`src/rtl/alu_serial_pkg.sv`:
```
// alu_serial_pkg: shared types and constants for the bit-serial ALU sequencer.
//   state_t   - sequencer states (IDLE, RUN, DONE)
//   AND..NOR  - 4-bit ctrl encodings {invertA, invertB, aluOp[1:0]}
//   slice_op  - aluOp actually presented to the 1-bit slice
package alu_serial_pkg;

  typedef enum logic [1:0] {
    IDLE,
    RUN,
    DONE
  } state_t;

  localparam logic [3:0] AND = 4'b0000;
  localparam logic [3:0] OR  = 4'b0001;
  localparam logic [3:0] ADD = 4'b0010;
  localparam logic [3:0] SUB = 4'b0110;
  localparam logic [3:0] SLT = 4'b0111;
  localparam logic [3:0] NOR = 4'b1100;

  // SLT runs the slice as a subtractor; the less/set path is resolved
  // by the sequencer at the MSB instead of inside the slice chain.
  function automatic logic [1:0] slice_op(input logic [3:0] ctrl);
    return (ctrl[1:0] == 2'b11) ? 2'b10 : ctrl[1:0];
  endfunction

endpackage

```
`src/rtl/ALU_1bit_special_adv.sv`:
```
// ALU_1bit_special_adv: combinational 1-bit ALU slice.
//   a, b              - operand bits
//   invertA, invertB  - invert the operand bit before use
//   carryIn           - carry from the less significant slice
//   less              - value passed through for aluOp 11
//   aluOp             - 00 AND, 01 OR, 10 ADD, 11 less
//   result            - selected output bit
//   carryOut          - adder carry out
//   set               - sign of the difference, overflow-corrected (MSB use)
//   overflow          - signed overflow of the adder (MSB use)
module ALU_1bit_special_adv (
  input  logic       a,
  input  logic       b,
  input  logic       invertA,
  input  logic       invertB,
  input  logic       carryIn,
  input  logic       less,
  input  logic [1:0] aluOp,
  output logic       result,
  output logic       carryOut,
  output logic       set,
  output logic       overflow
);

  logic aa;
  logic bb;
  logic sum;

  always_comb begin
    aa       = a ^ invertA;
    bb       = b ^ invertB;
    sum      = aa ^ bb ^ carryIn;
    carryOut = (aa & bb) | (carryIn & (aa ^ bb));
    overflow = carryIn ^ carryOut;
    // Correcting with overflow makes SLT right even when a-b overflows.
    set      = sum ^ overflow;
    unique case (aluOp)
      2'b00:   result = aa & bb;
      2'b01:   result = aa | bb;
      2'b10:   result = sum;
      default: result = less;
    endcase
  end

endmodule

```
`src/rtl/alu_serial_seq.sv`:
```
// alu_serial_seq: bit-serial ALU sequencer driving one ALU_1bit_special_adv
// slice LSB first, one bit per clock.
//   clk_i, rst_n         - clock (rising edge), async active-low reset
//   start_i              - request, sampled only in IDLE
//   a_i, b_i, ctrl_i     - operands and {invertA, invertB, aluOp}, latched on accept
//   busy_o               - high while RUN
//   done_o               - one-cycle pulse when result/flags are updated
//   result_o, zero_o     - assembled result and result==0, held until next done
//   overflow_o, cout_o   - slice overflow / carryOut at the MSB
module alu_serial_seq
  import alu_serial_pkg::*;
#(
  parameter int unsigned WIDTH = 32
) (
  input  logic             clk_i,
  input  logic             rst_n,
  input  logic             start_i,
  input  logic [WIDTH-1:0] a_i,
  input  logic [WIDTH-1:0] b_i,
  input  logic [3:0]       ctrl_i,
  output logic             busy_o,
  output logic             done_o,
  output logic [WIDTH-1:0] result_o,
  output logic             zero_o,
  output logic             overflow_o,
  output logic             cout_o
);

  localparam int unsigned CW = $clog2(WIDTH);
  localparam logic [CW-1:0] LAST = CW'(WIDTH - 1);

  state_t           state;
  logic [CW-1:0]    cnt;
  logic             carry;
  logic [WIDTH-1:0] a_q;
  logic [WIDTH-1:0] b_q;
  logic [3:0]       ctrl_q;
  logic [WIDTH-1:0] sr;

  logic             s_result;
  logic             s_cout;
  logic             s_set;
  logic             s_ovf;
  logic [WIDTH-1:0] next_sr;
  logic [WIDTH-1:0] final_res;

  ALU_1bit_special_adv u_slice (
    .a        (a_q[cnt]),
    .b        (b_q[cnt]),
    .invertA  (ctrl_q[3]),
    .invertB  (ctrl_q[2]),
    .carryIn  (carry),
    .less     (1'b0),
    .aluOp    (slice_op(ctrl_q)),
    .result   (s_result),
    .carryOut (s_cout),
    .set      (s_set),
    .overflow (s_ovf)
  );

  // Shifting in from the MSB end puts bit i at position i after WIDTH shifts.
  always_comb begin
    next_sr   = {s_result, sr[WIDTH-1:1]};
    final_res = next_sr;
    if (ctrl_q[1:0] == 2'b11) final_res = {{(WIDTH-1){1'b0}}, s_set};
  end

  always_ff @(posedge clk_i or negedge rst_n) begin
    if (!rst_n) begin
      state      <= IDLE;
      cnt        <= '0;
      carry      <= 1'b0;
      a_q        <= '0;
      b_q        <= '0;
      ctrl_q     <= '0;
      sr         <= '0;
      busy_o     <= 1'b0;
      done_o     <= 1'b0;
      result_o   <= '0;
      zero_o     <= 1'b1;
      overflow_o <= 1'b0;
      cout_o     <= 1'b0;
    end else begin
      unique case (state)
        IDLE: begin
          done_o <= 1'b0;
          if (start_i) begin
            a_q    <= a_i;
            b_q    <= b_i;
            ctrl_q <= ctrl_i;
            cnt    <= '0;
            carry  <= ctrl_i[2];
            busy_o <= 1'b1;
            state  <= RUN;
          end
        end
        RUN: begin
          carry <= s_cout;
          sr    <= next_sr;
          if (cnt == LAST) begin
            result_o   <= final_res;
            zero_o     <= (final_res == '0);
            overflow_o <= s_ovf;
            cout_o     <= s_cout;
            busy_o     <= 1'b0;
            done_o     <= 1'b1;
            state      <= DONE;
          end else begin
            cnt <= cnt + 1'b1;
          end
        end
        DONE: begin
          done_o <= 1'b0;
          state  <= IDLE;
        end
        default: state <= IDLE;
      endcase
    end
  end

endmodule

```
`config.mk`:
```
export PLATFORM = ihp-sg13g2
export DESIGN_NAME = alu_serial_seq
export DESIGN_NICKNAME = d
export VERILOG_FILES = /design/src/rtl/alu_serial_pkg.sv /design/src/rtl/ALU_1bit_special_adv.sv /design/src/rtl/alu_serial_seq.sv
export SDC_FILE = /design/constraint.sdc
export NUM_CORES = 1
export LEC_CHECK = 0
export BUFFER_PORTS_ARGS = -buffer_cell sg13g2_buf_4
export CAP_MARGIN = 5
export CORE_ASPECT_RATIO = 1.1
export CORE_MARGIN = 20
export CORE_UTILIZATION = 30
export CTS_CLUSTER_SIZE = 5
export DETAILED_ROUTE_END_ITERATION = 16
export GPL_TIMING_DRIVEN = 0
export PLACE_DENSITY = 0.6
export REMOVE_ABC_BUFFERS = 1
export SYNTH_ARGS = -nofsm -noshare
export SYNTH_HDL_FRONTEND = slang
export SYNTH_HIERARCHICAL = 1
export SYNTH_SLANG_ARGS = --single-unit
```
`constraint.sdc`:
```
create_clock -name clk_i -period 2.62 [get_ports clk_i]
set_input_delay 0.393 -clock clk_i [delete_from_list [all_inputs] [get_ports clk_i]]
set_output_delay 0.393 -clock clk_i [all_outputs]
set_load 0.05 [all_outputs]
```
==> metrics, run 1 <==
grt ovf=0; Post-Route WL=~22,000 um; H-tree depth=5; # hold bufs at CTS=0; crit path from=cnt[2]; Mapped Area=11,700 um^2; Num Clock Sinks=144; row count=54; Routed Antenna Nets=0; Final Max Tran Viols=0; Critical Path Sink Type=flip-flop; Seq/Total Area, Yosys=approximately three fifths; full die area=around 56,000 um^2; CP Class=flip-flop to flip-flop; Ys Warns=4; Register Area=7050 um^2; port bufs=between 100 and 150; slowest stage delay, CP=0.28 ns; static leakage=between 1500 and 2000 nW; PD cells=between 600 and 700 nW/um^2; r2r startpoint=cnt[2]; area occupied by multi-input gates=between 4000 and 5000 um^2; DRC violations left=0; number of library cell types mapped by synthesis=30; initial antenna violation count=0; Antenna diodes=0; reg2reg end=zero_o; GRT Util Overall=5.41%; vias per cell=6.06; relative slew slack=88.6%; first-pass GRT wire length=approximately 34,000 um; Placed Area=about 13,000 um^2; Post CTS Setup Buffer Count=0; TritonCTS buffer count=49; layout cell share with drive strength beyond 1=roughly 24%; WP buf/inv=1; Root Buffer=buf_8; vias in the first global route=between 4,000 and 5,000; final period utilization=approximately 89%; status=complete, but fails checks; final cell area excluding filler cells=14,900 um^2; DIE HEIGHT=247 um; IO Count=around 110; hold endpoint=a_q[18]; Worst Hold Class=input port to flip-flop; failing checks=fanout limit; worst-skew pair later-pin latency=around 0.37 ns; maximum clock insertion buffer count=3; worst path arrival time=2.58 ns; Crit path required time=2.86 ns; Worst Hold Margin=roughly 0.22 ns; RSZ-0062 raised after global routing=false; Vias=4,118; 1st-iter DRT viols=roughly 120; top post-synthesis cells by area=dfrbpq_1 60%, mux2_1 16%, mux4_1 6.5%; min-delay src=a_i[18]; Clk pin slew, worst setup/hold paths=0.03 ns; Syn Area/Cell=between 20 and 25 um^2; Post-synth top flop=dfrbpq_1; Synth Register Bits=roughly 140; FMAX=about 0.43 GHz; crit-path max FO=8; final setup TNS=0 ns; Fill cells=2,280; Initial Util=a little under a third; cell taking the most area after synthesis=dfrbpq_1; type of origin of the critical path=flip-flop; clk_skew=between 0.005 and 0.006 ns; Synth-to-Final Area Change=27.1%; reg2reg setup slack=0.28 ns; GP Congestion=0.542; CTS tree=done; max-fanout violation count=1; final hold viol count=0; WL per Instance=approximately 33 um; fin nets=between 700 and 800; Finished Layout Cells=680; Crit-path slowest cell=mux4_1; number of max-cap violations=0; Worst Hold Depth=2; Synth top area share=between 60% and 70%; Syn Inst Count=approximately 470; placed instance count=615; DR pass1 iterations=4; Worst path top cell family by delay=simple AND/OR/NAND/NOR gates; core area=roughly 38,000 um^2; tap cells=0; VDD IR-drop max=~5100 uV; pin count of the biggest net entering global routing=17; Worst-Margin Slew=0.287 ns; worst-path cell chain=buf_4, mux4_1, mux4_1, mux2_1, xor2_1, nor4_1, nor4_1, and4_1, nor4_2, nand4_1, o21ai_1, a22oi_1; Detail Placement HPWL=approximately 17,000 um; Reg2Reg Depth=12; Final Setup Violations=0; die width=between 200 and 250 um; post-layout min period=between 2 and 2.5 ns
## where the power goes
part | switching, mW | internal (mW)
clock network | 0.782 | 1.83
registers | 0.443 | 4.34
logic | 1.27 | 1.46
## layer usage
metal   part of all wire (%)  global-route usage [%]  wire length (um)
Metal3                    47                    9.09             10400
Metal5                     0                       0                 0
Metal2                    53                    12.9             11900
Metal4                  0.39                       0                88
## kinds of logic (layout without fill, tap and decap cells)
family | Yosys count | after routing | share of synthesized area [%]
other | 1 | 1 | 0.0621
multiplexers | 126 | 126 | 23.0
flip-flops | 144 | 144 | 60.3
buffers and inverters | 36 | 248 | 4.65
AND/OR/NAND/NOR | 108 | 108 | 7.59
AO/OA/AOI/OAI | 49 | 49 | 3.91
XOR/XNOR | 4 | 4 | 0.497
## cell type report
class                           count  share of cell area (%)
Clock inverter                     16                   0.586
Timing Repair Buffer              177                    13.9
Tie cell                            1                  0.0488
Inverter                            6                   0.220
Clock buffer                       49                    10.1
Sequential cell                   144                    47.5
Multi-Input combinational cell    287                    27.6
## registers in the layout, summed over array words and instances, names as in the netlist
name / count
zero_o: 1
a_q: 32
cnt: 5
cout_o: 1
overflow_o: 1
busy_o: 1
ctrl_q: 4
result_o: 32
b_q: 32
sr: 31
carry: 1
state: 2
done_o: 1
## worst reg2reg max path: stages (launching register included)
cell,delay [ns]
dfrbpq_1,0.23
buf_4,0.20
mux4_1,0.29
mux4_1,0.23
mux2_1,0.17
xor2_1,0.16
nor4_1,0.18
nor4_1,0.07
and4_1,0.14
nor4_2,0.13
nand4_1,0.19
o21ai_1,0.15
a22oi_1,0.08
## layout by cell type (no fill, tap or decap), types with 3 or more instances in the layout
| cell | instances |
|---|---|
| dfrbpq_1 | 144 |
| buf_4 | 108 |
| mux2_1 | 106 |
| buf_1 | 67 |
| nand2_1 | 66 |
| o21ai_1 | 39 |
| buf_8 | 33 |
| inv_1 | 22 |
| mux4_1 | 20 |
| buf_16 | 16 |
| nor4_1 | 9 |
| nor2_1 | 8 |
| a21oi_1 | 5 |
| nor2b_1 | 4 |
| nand2b_1 | 4 |
| nor3_1 | 3 |
| a22oi_1 | 3 |
## what timing repair did
action / CTS / global route
pin swaps: 0 / 1
setup endpoints to repair: 1 / 1
resized for setup: 2 / 4
## synthesized netlist by cell type, types with 5 or more instances
cell type / number
dfrbpq_1: 144
mux2_1: 106
nand2_1: 66
o21ai_1: 39
mux4_1: 20
buf_8: 13
nor4_1: 10
nor2_1: 9
buf_2: 8
inv_1: 6
a21oi_1: 5
## how the worst max path moves through the flow
stage | end | cells after the start
after detailed placement | zero_o | 12
final | zero_o | 12
after global routing | zero_o | 12
after CTS | zero_o | 12
after global placement | zero_o | 4
after floorplan | cout_o | 3
## through the flow
stage	total power, mW	utilization [%]	setup WS [ns]
detailed placement	7.56	34.6	-0.152
finish	10.1	38.8	0.284
global route	10.6	38.8	0.0626
global placement	7.49	33.2	-0.945
floorplan	6.70	-	-0.0681
CTS	10.2	38.7	0.0190
No activity file was read; power rests on OpenSTA's default activity.
==> run 2: changes to the inputs <==
Settings changed: CORE_ASPECT_RATIO 1.1 to unset, GPL_ROUTABILITY_DRIVEN set to 0, PLACE_DENSITY 0.6 to unset.
==> metrics, run 2 (synthesized netlist as in run 1, its figures left out) <==
failing checks=fanout limit; Post-Route WL=22,700 um (+1.1%); 1st-iter DRT viols=113 (-6.6%); full die area=56,400 um^2 (about the same); relative slew slack=89.4% (+0.81 points); Root Buffer=buf_8; Critical Path Sink Type=flip-flop; vias per cell=6.13 (+1.3%); Worst Hold Margin=0.217 ns (+0.00199 ns); VDD IR-drop max=7940 uV (+55%); initial antenna violation count=0 (unchanged); Synth-to-Final Area Change=27.8%; Final Max Tran Viols=0 (unchanged); DRC violations left=0 (unchanged); layout cell share with drive strength beyond 1=24.6% (+0.52 points); final hold viol count=0 (unchanged); slowest stage delay, CP=0.26 ns (-0.02 ns); max-fanout violation count=1 (unchanged); number of max-cap violations=0 (unchanged); TritonCTS buffer count=49 (unchanged); CP Class=flip-flop to flip-flop; CTS tree=done; first-pass GRT wire length=34,500 um (+1.0%); Worst-Margin Slew=0.267 ns (-0.0202 ns); Crit-path slowest cell=dfrbpq_1; placed instance count=617 (+0.33%); grt ovf=0 (unchanged); clk_skew=0.00589 ns (+0.000356 ns); FMAX=0.413 GHz (-3.6%); largest registers=a_q (32), b_q (32), result_o (32); worst-path cell chain=buf_8, buf_4, buf_4, mux4_1, mux4_1, mux2_1, xor2_1, nor3_1, nor4_1, and4_1, nor4_2, nand4_1, o21ai_1, a22oi_1; status=complete, but fails checks; pin count of the biggest net entering global routing=17 (unchanged); Routed Antenna Nets=0 (unchanged); post-layout min period=2.42 ns (+0.0869 ns); Antenna diodes=0 (unchanged); type of origin of the critical path=flip-flop; Crit path required time=2.86 ns (about the same); port bufs=107 (unchanged); crit-path max FO=8 (unchanged); IO Count=108 (unchanged); Worst Hold Class=input port to flip-flop; WP buf/inv=3 (+2); H-tree depth=5 (unchanged); maximum clock insertion buffer count=3 (unchanged); Num Clock Sinks=144 (unchanged); final period utilization=92.5% (+3.3 points); RSZ-0062 raised after global routing=false; DR pass1 iterations=4 (unchanged); Clk pin slew, worst setup/hold paths=0.03 ns (about the same); Post CTS Setup Buffer Count=0 (unchanged); commonest non-fill, non-tap cell in the layout=dfrbpq_1; most frequent cells in the layout=143 x dfrbpq_1, 109 x buf_4, 106 x mux2_1, 67 x buf_1, 66 x nand2_1; fin nets=739 (+0.27%); die width=237 um (+4.0%); Final Setup Violations=0 (unchanged); static leakage=1570 nW (-1.4%); GRT Util Overall=5.47% (+0.068 points); DIE HEIGHT=237 um (-3.9%); Finished Layout Cells=682 (+0.29%); core area=37,900 um^2 (-0.97%); worst path arrival time=2.66 ns (+0.08 ns); Worst path top cell family by delay=simple AND/OR/NAND/NOR gates; vias in the first global route=4,651 (+0.19%); Vias=4,183 (+1.6%); PD cells=683 nW/um^2 (+0.25%); tap cells=0 (unchanged); WL per Instance=33.2 um (+0.85%); Detail Placement HPWL=17,800 um (+2.0%); Initial Util=30.8% (+0.30 points); worst-skew pair later-pin latency=0.37 ns (about the same); row count=51 (-5.6%)
run 2: area by class of cell:
type / instances / area (um^2)
fill: 2236 / 23000
sequential: 144 / 7060
multi-input combinational: 287 / 4110
timing repair buffer: 179 / 2140
clock buffer: 49 / 1500
clock inverter: 16 / 87.1
inverter: 6 / 32.7
tie: 1 / 7.26
run 2: metal layers:
| metal | global-route usage [%] | vias to the layer above | routed length, um |
|---|---|---|---|
| Metal5 | 0 | - | 0 |
| Metal3 | 9.58 | 22 | 11100 |
| Metal2 | 12.6 | 1939 | 11500 |
| Metal1 | - | 2222 | - |
| Metal4 | 0 | 0 | 97 |
run 2: power breakdown:
group / switching, mW / total (mW) / internal (mW)
combinational: 1.29 / 2.78 / 1.49
sequential: 0.455 / 4.80 / 4.34
clock: 0.789 / 2.62 / 1.83
run 2: final timing paths:
path / cells after the start / end / start / slack (ns)
hold / removal: 2 / a_q[11] / a_i[11] / 0.22
setup reg to reg: 14 / zero_o / cnt[0] / 0.20
min in group asynchronous: 3 / sr[28] / rst_n / 0.51
setup / recovery: 14 / zero_o / cnt[0] / 0.20
max in group asynchronous: 6 / sr[11] / rst_n / 1.36
hold reg to reg: 2 / result_o[4] / result_o[4] / 0.28
run 2: worst register-to-register path, delay by kind of cell, from the launching register on:
| family | cells | stage delay (ns) |
|---|---|---|
| flip-flops | 1 | 0.26 |
| XOR/XNOR | 1 | 0.18 |
| multiplexers | 3 | 0.53 |
| AND/OR/NAND/NOR | 5 | 0.69 |
| buffers and inverters | 3 | 0.40 |
| AO/OA/AOI/OAI | 2 | 0.24 |
run 2: what timing repair did:
action | 4_1_cts | 5_1_grt
hold buffers | 0 | 0
endpoints found under the setup margin | 3 | 1
pin swaps | 1 | 2
gates resized for setup | 10 | 7
run 2: stage by stage:
step / setup slack (ns) / cell area (um^2) / util [%] / power, mW / setup TNS [ns]
after floorplan: -0.0681 / 11200 / - / 6.70 / -1.57
after global placement: -0.874 / 12700 / 33.6 / 7.46 / -31.00
after detailed placement: -0.563 / 13300 / 34.9 / 7.55 / -0.736
after CTS: 0.0124 / 14900 / 39.3 / 10.2 / 0
after global routing: 0.00644 / 14900 / 39.4 / 10.7 / 0
final: 0.197 / 14900 / 39.4 / 10.2 / 0
==> run 3: changes to the inputs <==
Settings changed: CORE_UTILIZATION 30 to 50, PLACE_DENSITY set to 0.74.
==> metrics, run 3 (synthesized netlist as in run 1, its figures left out) <==
status=complete, but fails checks; failing checks=fanout limit; maximum clock insertion buffer count=3 (unchanged); max-fanout violation count=1 (unchanged); Num Clock Sinks=144 (unchanged); Metal3 Wirelength=9660 um (-13%); vias in the first global route=4,586 (-1.4%); RSZ-0062 raised after global routing=false; grt ovf=0 (unchanged); worst path arrival time=2.67 ns (about the same); Vias=4,190 (+0.17%); core area=22,500 um^2 (-41%); relative slew slack=89.1% (-0.30 points); Crit-path slowest cell=mux4_1; slowest stage delay, CP=0.23 ns (-0.03 ns); Post-Route WL=21,100 um (-6.9%); DR pass1 iterations=4 (unchanged); final setup TNS=0 ns (unchanged); Detail Placement HPWL=15,800 um (-11%); Clk pin slew, worst setup/hold paths=0.03 ns (about the same); DIE HEIGHT=193 um (-19%); final hold viol count=0 (unchanged); Fill cells=993 (-56%); largest registers=a_q (32), b_q (32), result_o (32); first-pass GRT wire length=32,300 um (-6.2%); tap cells=0 (unchanged); layout cell share with drive strength beyond 1=24.2% (-0.44 points); Crit path required time=2.86 ns (about the same); Critical Path Sink Type=flip-flop; VDD IR-drop max=7350 uV (-7.5%); GRT Util Overall=7.80% (+2.3 points); Post CTS Setup Buffer Count=0 (unchanged); FMAX=0.412 GHz (-0.11%); WL per Instance=31.1 um (-6.3%); pin count of the biggest net entering global routing=17 (unchanged); PD cells=679 nW/um^2 (-0.53%); WL Metal2=11,200 um (-2.3%); initial antenna violation count=0 (unchanged); number of max-cap violations=0 (unchanged); Root Buffer=buf_8; routed wl Metal4=210 um (+120%); H-tree depth=5 (unchanged); CTS tree=done; Final Max Tran Viols=0 (unchanged); type of origin of the critical path=flip-flop; port bufs=107 (unchanged); worst-path cell chain=buf_1, buf_4, mux4_1, mux4_1, mux2_1, xor2_1, nor2_1, nand2b_1, and4_1, nor4_1, nand4_1, o21ai_1, a22oi_1; row count=39 (-24%); die width=193 um (-19%); Place WS=-0.260 ns (+0.303 ns); fin nets=735 (-0.54%); 1st-iter DRT viols=212 (+88%); CP dominant cell by count=mux4_1; clk_skew=0.00782 ns (+0.00193 ns); full die area=37,200 um^2 (-34%); IO Count=108 (unchanged); final period utilization=92.6% (+0.10 points); Synth-to-Final Area Change=27.0%; fin worst setup slack=0.195 ns (-0.00271 ns); vias per cell=6.18 (+0.76%); Worst-Margin Slew=0.274 ns (+0.00746 ns); TritonCTS buffer count=49 (unchanged); worst-skew pair later-pin latency=0.37 ns (about the same); DRC violations left=0 (unchanged); static leakage=615 nW (-61%); CP Class=flip-flop to flip-flop; crit-path max FO=8 (unchanged); commonest non-fill, non-tap cell in the layout=dfrbpq_1; Final Setup Violations=0 (unchanged); Initial Util=52.0% (+21 points); post-layout min period=2.43 ns (+0.00271 ns); most frequent cells in the layout=143 x dfrbpq_1, 109 x buf_4, 106 x mux2_1, 66 x nand2_1, 64 x buf_1; Routed Antenna Nets=0 (unchanged); # hold bufs at CTS=0 (unchanged); Worst Hold Class=input port to flip-flop; Antenna diodes=0 (unchanged)
-- run 3: cell types whose count changed in the layout (fill, tap and decap cells not counted), sizes merged --
cell,change
buf,-4
-- run 3: repair_timing --
item | CTS | global route
setup endpoints to repair | 1 | 1
resized for setup | 5 | 4
pin swaps | 0 | 1
gates cloned | 0 | 0
-- run 3: cell type report --
type	instances	area, um^2	share of cell area [%]
repair buffers	175	2080	14.0
inverters	6	32.7	0.220
flip-flops and latches	144	7060	47.5
clock inverters	16	87.1	0.586
tie cells	1	7.26	0.0489
multi-input cells	287	4090	27.5
clock buffers	49	1500	10.1
-- run 3: routing by layer --
layer / share of wire, % / global-route usage (%) / vias to the layer above
Metal5: 0 / 0 / -
Metal4: 0.99 / 0 / 0
Metal3: 46 / 12.5 / 42
Metal2: 53 / 19.4 / 1934
Metal1: - / - / 2214
-- run 3: worst paths after layout --
check / from / endpoint / slack, ns / cells past startpoint
max: cnt[0] / zero_o / 0.19 / 13
min: b_i[7] / b_q[7] / 0.21 / 2
min reg2reg: result_o[6] / result_o[6] / 0.28 / 2
max in group asynchronous: rst_n / a_q[14] / 1.44 / 5
max reg2reg: cnt[0] / zero_o / 0.19 / 13
min in group asynchronous: rst_n / b_q[9] / 0.41 / 2
-- run 3: power breakdown --
group          internal [mW]  total (mW)  switching (mW)
logic                   1.46        2.67            1.22
registers               4.34        4.79           0.442
clock network           1.83        2.62           0.797
-- run 3: worst max-delay path: cells and delay by family (launching register included) --
kind	cells	cell delay, ns
buffers and inverters	2	0.37
and+or+nand+nor	5	0.83
muxes	3	0.57
xor gates and xnor gates	1	0.16
AOI/OAI and AO/OA	2	0.21
DFF	1	0.17
-- run 3: metrics by stage --
step | instances | cell area (um^2) | total power, mW | util [%] | hold slack [ns]
2_1_floorplan | 438 | 11200 | 6.70 | - | 0.291
3_3_place_gp | 545 | 12700 | 7.42 | 56.6 | 0.274
3_5_place_dp | 614 | 13200 | 7.48 | 58.8 | 0.278
4_1_cts | 679 | 14900 | 10.1 | 66.0 | 0.192
5_1_grt | 678 | 14900 | 10.5 | 66.0 | 0.178
6_report | 678 | 14900 | 10.1 | 66.0 | 0.213
